### src/rtl/bcd_counter_display.sv
// Debounced up/down/clear BCD counter driving a multiplexed, active-low 7-segment display.
// Buttons are synchronized, debounced and edge-detected; the display scans one digit at a time.
module bcd_counter_display #(
  parameter int unsigned N_DIGITS    = 4,
  parameter int unsigned DEB_CYCLES  = 250000,
  parameter int unsigned SCAN_CYCLES = 50000,
  parameter int unsigned WRAP        = 1,
  parameter int unsigned BLANK_LZ    = 0
) (
  input  logic                clk,
  input  logic                reset,
  input  logic                btn_up,
  input  logic                btn_down,
  input  logic                btn_clr,
  output logic [6:0]          seg_out,
  output logic [N_DIGITS-1:0] an
);

  localparam int unsigned DEB_W  = (DEB_CYCLES > 1) ? $clog2(DEB_CYCLES) : 1;
  localparam int unsigned SCAN_W = (SCAN_CYCLES > 1) ? $clog2(SCAN_CYCLES) : 1;
  localparam int unsigned IDX_W  = (N_DIGITS > 1) ? $clog2(N_DIGITS) : 1;
  localparam int unsigned CNT_W  = 4 * N_DIGITS;

  // Button bit order: [0]=up, [1]=down, [2]=clr
  logic [2:0]       sync1_q, sync2_q;
  logic [2:0]       deb_q, deb_d, deb_prev_q;
  logic [DEB_W-1:0] deb_cnt_q [3];
  logic [DEB_W-1:0] deb_cnt_d [3];
  logic [2:0]       ev;

  logic [CNT_W-1:0] count_q, count_d;
  logic [CNT_W-1:0] inc_val, dec_val;
  logic             carry, borrow, is_max, is_zero;

  logic [SCAN_W-1:0] scan_q, scan_d;
  logic [IDX_W-1:0]  idx_q, idx_d;
  logic [3:0]        cur_digit;
  logic [N_DIGITS-1:0] lz_vec;
  logic              lz_run, blank;
  logic [6:0]        seg_d;
  logic [N_DIGITS-1:0] an_d;

  function automatic logic [6:0] seg_decode(input logic [3:0] d);
    logic [6:0] s;
    case (d)
      4'd0:    s = 7'b1000000;
      4'd1:    s = 7'b1111001;
      4'd2:    s = 7'b0100100;
      4'd3:    s = 7'b0110000;
      4'd4:    s = 7'b0011001;
      4'd5:    s = 7'b0010010;
      4'd6:    s = 7'b0000010;
      4'd7:    s = 7'b1111000;
      4'd8:    s = 7'b0000000;
      4'd9:    s = 7'b0010000;
      default: s = 7'b1111111;
    endcase
    return s;
  endfunction

  // A run counter only advances while the synchronized level disagrees with the accepted level.
  always_comb begin
    deb_d     = deb_q;
    deb_cnt_d = deb_cnt_q;
    for (int i = 0; i < 3; i++) begin
      if (sync2_q[i] != deb_q[i]) begin
        if (deb_cnt_q[i] == DEB_W'(DEB_CYCLES - 1)) begin
          deb_d[i]     = sync2_q[i];
          deb_cnt_d[i] = '0;
        end else begin
          deb_cnt_d[i] = deb_cnt_q[i] + 1'b1;
        end
      end else begin
        deb_cnt_d[i] = '0;
      end
    end
  end

  assign ev = deb_q & ~deb_prev_q;

  always_comb begin
    inc_val = count_q;
    dec_val = count_q;
    carry   = 1'b1;
    borrow  = 1'b1;
    is_max  = 1'b1;
    for (int i = 0; i < N_DIGITS; i++) begin
      if (count_q[4*i +: 4] != 4'd9) is_max = 1'b0;
      if (carry) begin
        if (count_q[4*i +: 4] == 4'd9) begin
          inc_val[4*i +: 4] = 4'd0;
        end else begin
          inc_val[4*i +: 4] = count_q[4*i +: 4] + 4'd1;
          carry = 1'b0;
        end
      end
      if (borrow) begin
        if (count_q[4*i +: 4] == 4'd0) begin
          dec_val[4*i +: 4] = 4'd9;
        end else begin
          dec_val[4*i +: 4] = count_q[4*i +: 4] - 4'd1;
          borrow = 1'b0;
        end
      end
    end
    is_zero = (count_q == '0);
  end

  always_comb begin
    count_d = count_q;
    if (ev[2]) begin
      count_d = '0;
    end else if (ev[0] && !ev[1]) begin
      count_d = (is_max && WRAP == 0) ? count_q : inc_val;
    end else if (ev[1] && !ev[0]) begin
      count_d = (is_zero && WRAP == 0) ? count_q : dec_val;
    end
  end

  always_comb begin
    scan_d = scan_q + 1'b1;
    idx_d  = idx_q;
    if (scan_q == SCAN_W'(SCAN_CYCLES - 1)) begin
      scan_d = '0;
      idx_d  = (idx_q == IDX_W'(N_DIGITS - 1)) ? '0 : idx_q + 1'b1;
    end
  end

  // lz_vec[i] is set when digit i and every digit above it are zero.
  always_comb begin
    lz_run = 1'b1;
    lz_vec = '0;
    for (int i = N_DIGITS - 1; i >= 0; i--) begin
      lz_run    = lz_run && (count_q[4*i +: 4] == 4'd0);
      lz_vec[i] = lz_run;
    end
  end

  always_comb begin
    cur_digit = 4'd0;
    blank     = 1'b0;
    for (int i = 0; i < N_DIGITS; i++) begin
      if (idx_q == IDX_W'(i)) begin
        cur_digit = count_q[4*i +: 4];
        blank     = (BLANK_LZ != 0) && (i != 0) && lz_vec[i];
      end
    end
    seg_d = blank ? 7'b1111111 : seg_decode(cur_digit);
    an_d  = ~(N_DIGITS'(1) << idx_q);
  end

  always_ff @(posedge clk or negedge reset) begin
    if (!reset) begin
      sync1_q    <= '0;
      sync2_q    <= '0;
      deb_q      <= '0;
      deb_prev_q <= '0;
      for (int i = 0; i < 3; i++) deb_cnt_q[i] <= '0;
      count_q    <= '0;
      scan_q     <= '0;
      idx_q      <= '0;
      seg_out    <= 7'b1000000;
      an         <= ~N_DIGITS'(1);
    end else begin
      sync1_q    <= {btn_clr, btn_down, btn_up};
      sync2_q    <= sync1_q;
      deb_q      <= deb_d;
      deb_prev_q <= deb_q;
      for (int i = 0; i < 3; i++) deb_cnt_q[i] <= deb_cnt_d[i];
      count_q    <= count_d;
      scan_q     <= scan_d;
      idx_q      <= idx_d;
      seg_out    <= seg_d;
      an         <= an_d;
    end
  end

endmodule

### config.mk
export PLATFORM = asap7
export DESIGN_NAME = bcd_counter_display
export DESIGN_NICKNAME = d
export VERILOG_FILES = /design/src/rtl/bcd_counter_display.sv
export SDC_FILE = /design/constraint.sdc
export NUM_CORES = 1
export LEC_CHECK = 0
export BUFFER_PORTS_ARGS = -buffer_cell BUFx4_ASAP7_75t_R
export CELL_PAD_IN_SITES_DETAIL_PLACEMENT = 0
export CELL_PAD_IN_SITES_GLOBAL_PLACEMENT = 1
export CORE_UTILIZATION = 52
export CORNER = TC
export DETAILED_ROUTE_END_ITERATION = 6
export GPL_ROUTABILITY_DRIVEN = 0
export PLACE_DENSITY = 0.9
export SKIP_LAST_GASP = 1
export SYNTH_ARGS = -nofsm -noshare
export SYNTH_HDL_FRONTEND = slang
export SYNTH_SLANG_ARGS = --single-unit
### constraint.sdc
# times in ps, capacitances in fF
create_clock -name clk -period 435 [get_ports clk]
set_input_delay 43.5 -clock clk [delete_from_list [all_inputs] [get_ports clk]]
set_output_delay 43.5 -clock clk [all_outputs]
set_load 3 [all_outputs]
# Yosys cells after proc, flatten, opt, wreduce, memory -nomap -nowiden
# Memories as Yosys holds them, arrays and structs flattened. A register that Yosys moved wholly into a read port is not among the register bits.
# Cells that the tools add are included.
# op_classes
addsub	13
mul	0
div	0
n_lt_le_gt_ge	0
n_eq_ne	17
n_shift	1
mux	39
bitwise	3
n_reduce_logical	20
# op_table
op	count
2-to-1 mux 18 bit	6
2-to-1 mux 4 bit	18
2-to-1 mux 16 bit	4
adder 18 x 1 -> 18 bit (second input constant)	3
== test 18 bit (second input constant)	3
adder 16 x 1 -> 16 bit (second input constant)	1
adder 4 x 1 -> 4 bit (second input constant)	4
== test 16 bit (second input constant)	1
== test 4 bit (second input constant)	4
logical NOT 4 bit	4
subtractor 4 x 1 -> 4 bit (second input constant)	4
nonzero test 3 bit	4
2-to-1 mux 1 bit	10
!= test 3 bit (second input constant)	3
AND reduction 3 bit	3
AND reduction 2 bit	3
== test 2 bit (second input constant)	2
NOT 4 bit	1
left shift 1 x 2 -> 4 bit (first input constant)	1
bitwise AND 3 bit	1
logical NOT 1 bit	3
!= test 1 bit	3
NOT 3 bit	1
adder 2 x 1 -> 2 bit (second input constant)	1
other kinds (4)	5
# word_totals
regBits	104
latch_bits	0
ramBits	0
romBits	112
input_bits	5
out_inout_bits	11
wordCells	110
n_memories	1
# mem_list
memory	depth	width	rd	rd_clocked_by_memory_dff	wr	line	rtl
(name not given)	16	7	1	1	0	45	case (d)

# Depth between registers and ports, before layout
# Gate-level depths: netlist (run 1).
# depth
ltp_word	8
depth_mapped	8
ltp_nobuf	6

# Least setup slack after synthesis (run 1)
# Ideal clock, no wire load.
# synth_timing
kind	reg2reg
startpoint	register deb_cnt_q[0] in the netlist's numbering
endpoint	register deb_cnt_q[17] in the netlist's numbering
setup_time_ps	18.8
arrival_ps	338.4
t_required_ps	416.2
slack_ps	77.8
stages_incl_launch_ff	8
path_buffers	1
synth_period_minus_slack_ps	357.2
cell_sequence	DFFASRHQNx1 -> OR4x1 -> BUFx3 -> OR4x1 -> OR5x1 -> OR3x1 -> XOR2x2 -> AND2x2
# synth_lines
element	line	rtl
from (decl)	27	logic [DEB_W-1:0] deb_cnt_q [3];

==> flow_summary_export.csv, run 1 <==
group,metric,value,unit
routing,first_iter_violations,168,
place,dp_worst_setup_slack,78.8,ps
cells_and_area,fillers,832,
routing,dr_wl_m3,737,um
floorplan,initial_core_util,53.0,%
power,p_leak,73.2,nW
status,status,"finished, final reports clean",
synthesis,synth_comb_area_leader,"simple AND/OR/NAND/NOR gates",
synthesis,ys_async_sr_fraction,100,%
sta,final_hold_viol_count,0,
grt,grt_max_degree,99,
sta,rsz0062_at_grt,"false",
synthesis,synth_top_area_cell,"DFFASRHQNx1",
floorplan,dieWidth,14.9,um
routing,num_vias,5445,
power,p_per_area,3800,nW/um2
setup_path,rrSetupSlack,70,ps
cells_and_area,drive_above_1_share,22.0,%
floorplan,row_count,47,
setup_path,worstSetupEndpointType,"register",
synthesis,ys_seq_area_share,48.7,%
routing,drc,0,
setup_path,crit_type,"reg -> reg",
routing,ant_nets,0,
cts,clockRootBuffer,"BUFx4",
cells_and_area,stdcell_area,96.3,um2
sta,relSlewSlack,11.4,%
cts,holdBufCountCts,6,
cts,ctsResizeCount,0,
hold_path,hold_path.class,"in -> async",
setup_path,cp-start-kind,"register",
synthesis,netlist_top_cells_area,"DFFASRHQNx1, NAND2x1, AND3x1",
setup_path,crit_arrival,418,ps
cts,clk_latency,69,ps
synthesis,yosys_warnings,1,
sta,setup-tns-final,0,ps
synthesis,synth_seq_cells,111,
routing,drt-m2-wl,481,um
synthesis,synthSimpleGateAreaFrac,27.0,%
sta,setup_ws,69.9,ps
place,dpl.hpwl,945,um
cts,htree_levels,3,
setup_path,cp.required,488,ps
grt,grt_pass1_vias,5125,
routing,drtPass1Iterations,3,
synthesis,synth_compound_area_share,12.9,%
synthesis,synth_fa_ha_area_share,0,%
synthesis,synth_xor_xnor_area_share,6.31,%
grt,overflow,0,
cts,numCtsBuffers,9,
sta,tightest_slew,284,ps
power,max-vdd-ir-drop,2070,uV
synthesis,synth_top_area_share,48.7,%
routing,top_layer_used,"M5",
synthesis,syn_area_per_cell,0.148,um2
setup_path,cp_max_fo,5,
sta,worst_clock_skew,6.14,ps
synthesis,syn_area,86.4,um2
cts,cts_setup_buffers,0,
floorplan,pin_count,16,
cells_and_area,antenna_cells,0,
routing,wl_per_cell,1.65,um
sta,final.period_utilization,83.9,%
cells_and_area,final_nets,708,
routing,avgViaCountPerCell,6.79,
cts,cts_sinks,111,
routing,wl,1.32,mm
sta,clock.fmax,2740,MHz
cts,clock_path_buffers,2,
synthesis,yosysUniqueCellTypes,32,
cells_and_area,synthToLayoutAreaGrowth,11.5,%
sta,drv_slew,0,
floorplan,die_h,14.9,um
grt,grt_usage,7.44,%
floorplan,die-area,222,um2
sta,fin_crit,365,ps
synthesis,syn_inst,582,
place,io_buffers,15,
sta,finalSetupViolCount,0,
cts,clk_pin_slew,33,ps
synthesis,synth_flop_cell,"DFFASRHQNx1",
cts,cts_tree,"done",
place,dpl_cell_area,94.0,um2
routing,m4_length,88,um
floorplan,core-area,163,um2
flow_run,maxCapViolations,0,
grt,grt_pass1_wl,2.25,mm
final timing paths:
| path | startpoint | to | depth (start not counted) |
|---|---|---|---|
| min in group clk | btn_clr | sync1_q[2] | 3 |
| worst min-delay path | reset | scan_q[3] | 1 |
| worst max-delay path | deb_cnt_q[4] | deb_cnt_q[17] | 6 |
| worst min register to register | sync1_q[0] | sync2_q[0] | 1 |
| max in group asynchronous | reset | count_q[9] | 2 |
| worst max register to register | deb_cnt_q[4] | deb_cnt_q[17] | 6 |
registers in the layout, summed over array words and instances (netlist names):
signal	count
deb_cnt_q	54
count_q	16
scan_q	16
seg_out	7
an	4
deb_prev_q	3
deb_q	3
sync1_q	3
sync2_q	3
idx_q	2
critical path, cell delays in order, from the launching register on:
cell         delay (ps)
DFFASRHQNx1          80
OR4x1                55
OR4x1                55
OR5x1                66
OR3x1                40
XOR2x2               36
AND2x2               19
cells in the final DEF (no fill, tap or decap), types with 3 or more instances in the layout:
master | Yosys | routed
AOI21x1 | 3 | 3
OAI22x1 | 10 | 10
AO21x1 | 26 | 26
AND3x1 | 49 | 49
OR4x1 | 24 | 24
AND5x1 | 4 | 4
OAI21x1 | 17 | 17
INVx1 | 57 | 57
NAND2x1 | 59 | 59
OA211x2 | 10 | 10
AND2x2 | 27 | 27
TIEHIx1 | 1 | 111
DFFASRHQNx1 | 111 | 111
AO221x1 | 4 | 4
XNOR2x2 | 11 | 11
AND4x1 | 15 | 15
NOR2x1 | 18 | 18
OR3x1 | 34 | 34
BUFx2 | 23 | 6
XOR2x2 | 23 | 23
BUFx3 | 1 | 3
BUFx4 | 0 | 24
OA21x2 | 20 | 20
OR2x2 | 22 | 22
OR5x1 | 4 | 4
report_power, final:
group	switching, mW	internal (mW)
registers	0.00319	0.177
clock network	0.106	0.0560
logic	0.0170	0.00640
cell families (layout without fill, tap and decap cells):
logic type	after synthesis	count (layout)
AO/OA/AOI/OAI	98	98
XOR/XNOR	34	34
buffers and inverters	81	97
flip-flops	111	111
other	1	111
AND/OR/NAND/NOR	257	257
area by class of cell:
type / count / area (um2) / area share (%)
Clock inverter: 6 / 0.787 / 0.818
Inverter: 57 / 2.49 / 2.59
Timing Repair Buffer: 24 / 2.23 / 2.32
Clock buffer: 10 / 1.12 / 1.17
Multi-Input combinational cell: 389 / 40.0 / 41.5
Tie cell: 111 / 4.86 / 5.04
Sequential cell: 111 / 42.1 / 43.7
Tap cell: 94 / 2.74 / 2.85
metrics by stage:
step	power, mW	utilization (%)	hold WS [ps]	instances
finish	0.366	59.0	1.86	802
global route	0.379	59.0	5.02	802
detailed placement	0.209	57.6	47.3	780
global placement	0.209	57.6	46.7	780
floorplan	0.202	-	16.8	692
CTS	0.369	59.0	8.06	802
metal layers:
layer | GRT usage [%] | vias to the layer above
M7 | 0 | -
M6 | 0 | 0
M5 | 1.54 | 0
M4 | 1.99 | 12
M3 | 16.8 | 225
M2 | 15.6 | 3087
M1 | - | 2121
Yosys cell counts, types with 2 or more instances:
master,count
DFFASRHQNx1,111
NAND2x1,59
INVx1,57
AND3x1,49
OR3x1,34
AND2x2,27
AO21x1,26
OR4x1,24
BUFx2,23
XOR2x2,23
OR2x2,22
OA21x2,20
NOR2x1,18
OAI21x1,17
AND4x1,15
XNOR2x2,11
OA211x2,10
OAI22x1,10
AND5x1,4
AO221x1,4
OR5x1,4
AOI21x1,3
AO32x1,2
No activity file was read; power rests on OpenSTA's default activity.
==> run 2, diff against run 1 <==
==> constraint.sdc (replaced) <==
# times in ps, capacitances in fF
create_clock -name clk -period 360 [get_ports clk]
set_input_delay 36 -clock clk [delete_from_list [all_inputs] [get_ports clk]]
set_output_delay 36 -clock clk [all_outputs]
set_load 3 [all_outputs]
==> run 2 against run 1 <==
Net effect: first-iteration DRC count is 30% higher; register-to-register slack got worse by 51 ps; critical path type unchanged; clock-buffer cell count increased by 1; core utilization rose by 0.74 points; global-route usage rose by 0.23 points; clock skew is 0.46 ps lower; highest routed layer unchanged; combinational power increased by 28%; hold slack got worse by 1.0 ps; critical path depth unchanged; setup slack got worse by 51 ps; die area stayed put.
==> flow_summary_export.csv, run 2 (synthesized netlist as in run 1, its figures left out) <==
group,metric,value,unit
cells_and_area,largest_register_ffs,54,
setup_path,rrSetupSlack,19,ps
cells_and_area,fin_util,59.8,%
cts,ctsResizeCount,0,
floorplan,initial_core_util,53.0,%
setup_path,worstSetupEndpointType,"register",
hold_path,hold_path.class,"in -> async",
sta,drv_slew,0,
sta,rsz0062_at_grt,"false",
sta,fin_crit,341,ps
cells_and_area,drive_above_1_share,23.5,%
cts,cts_tree,"done",
cells_and_area,seq_area,42.1,um2
floorplan,pin_count,16,
setup_path,critPathMostFrequentCell,"OR4x1",
setup_path,crit_arrival,397,ps
setup_path,path_cells,"OR4x1 > OR4x1 > OR5x1 > OR3x1 > XOR2x2 > AND2x2",
floorplan,row_count,47,
floorplan,die_h,14.9,um
place,io_buffers,15,
sta,relSlewSlack,41.3,%
routing,avgViaCountPerCell,6.87,
routing,num_vias,5603,
place,dpl.hpwl,984,um
cells_and_area,multiInputGateArea,40.0,um2
setup_path,crit_type,"reg -> reg",
status,status,"finished, final reports clean",
grt,grt_pass1_vias,5233,
cts,clock_path_buffers,2,
cells_and_area,synthToLayoutAreaGrowth,12.9,%
sta,finalSetupViolCount,0,
cells_and_area,antenna_cells,0,
sta,final.period_utilization,94.7,%
routing,wl,1.34,mm
cells_and_area,largest_register,"deb_cnt_q",
cells_and_area,fillers,843,
cts,cts_setup_buffers,0,
floorplan,core-area,163,um2
cts,clockRootBuffer,"BUFx4",
floorplan,die-area,222,um2
sta,setup-tns-final,0,ps
routing,first_iter_violations,219,
power,max-vdd-ir-drop,2340,uV
power,p_leak,75.6,nW
place,dp_worst_setup_slack,23.0,ps
routing,ant_nets,0,
cts,htree_levels,3,
sta,tightest_slew,188,ps
cts,clk_pin_slew,31,ps
sta,final_hold_viol_count,0,
cts,holdBufCountCts,7,
setup_path,cp.required,416,ps
grt,grt_pass1_wl,2.33,mm
cts,cts_sinks,111,
setup_path,cp-start-kind,"register",
power,p_per_area,4470,nW/um2
grt,overflow,0,
routing,wl_per_cell,1.64,um
setup_path,slowest_delay,76,ps
routing,drc,0,
floorplan,dieWidth,14.9,um
cts,numCtsBuffers,9,
sta,worst_clock_skew,5.68,ps
flow_run,maxCapViolations,0,
cells_and_area,reg_top3,"deb_cnt_q (54), count_q (16), scan_q (16)",
cts,clk_latency,69,ps
grt,grt_max_degree,64,
routing,drtPass1Iterations,4,
cells_and_area,final_cell_mix,"DFFASRHQNx1, TIEHIx1, NAND2x1",
setup_path,cp_max_fo,4,
sta,clock.fmax,2930,MHz
sta,setup_ws,19.1,ps
cells_and_area,final_nets,722,
grt,grt_usage,7.67,%
setup_path,cp_slowest_cell,"DFFASRHQNx1",
==> run 2: cell count changes in the layout (fill, tap and decap cells not counted) <==
cell	change
BUFx10	-1
INVx6	-1
BUFx6f	+1
BUFx8	+1
INVx5	+1
CKINVDCx8	-1
BUFx3	+11
INVx3	-1
BUFx2	+3
CKINVDCx5p33	+1
==> run 2: report_power, final <==
group	total (mW)	switching (mW)	internal (mW)	leakage, nW
clock	0.188	0.122	0.0658	1.98
sequential	0.218	0.00355	0.214	16.4
combinational	0.0300	0.0212	0.00869	57.2
==> run 2: critical path, delay by kind of cell, from the launching register on <==
kind	cells	cell delay (ps)
DFF	1	76
and+or+nand+nor	5	217
xor gates and xnor gates	1	35
==> run 2: layout make-up <==
cell class              count  area share, %
well taps                  94           2.81
tie cells                 111           4.98
inverters                  57           2.56
repair buffers             38           3.57
clock buffers              11           1.20
clock inverters             5          0.718
flip-flops and latches    111           43.2
multi-input cells         389           41.0
==> run 2: final timing paths <==
check,start,to,cells past startpoint
max,deb_cnt_q[6],deb_cnt_q[17],6
min,reset,scan_q[3],2
max reg2reg,deb_cnt_q[6],deb_cnt_q[17],6
min reg2reg,sync1_q[0],sync2_q[0],1
max in group asynchronous,reset,sync1_q[0],3
min in group clk,btn_clr,sync1_q[2],3
==> run 2: routing by layer <==
metal	up-vias	wire length [um]	GRT usage [%]
M7	-	0	0
M6	0	0	0
M5	0	13	1.28
M4	19	86	2.38
M3	252	742	16.9
M2	3183	499	16.6
M1	2149	-	-
==> run 2: stage by stage <==
step,instance area [um2],power (mW),hold WS [ps],instances
floorplan,91.2,0.244,9.33,692
global placement,95.1,0.253,46.6,792
detailed placement,95.1,0.254,47.6,792
CTS,97.4,0.440,1.30,815
global route,97.5,0.452,0.301,816
finish,97.5,0.436,0.816,816
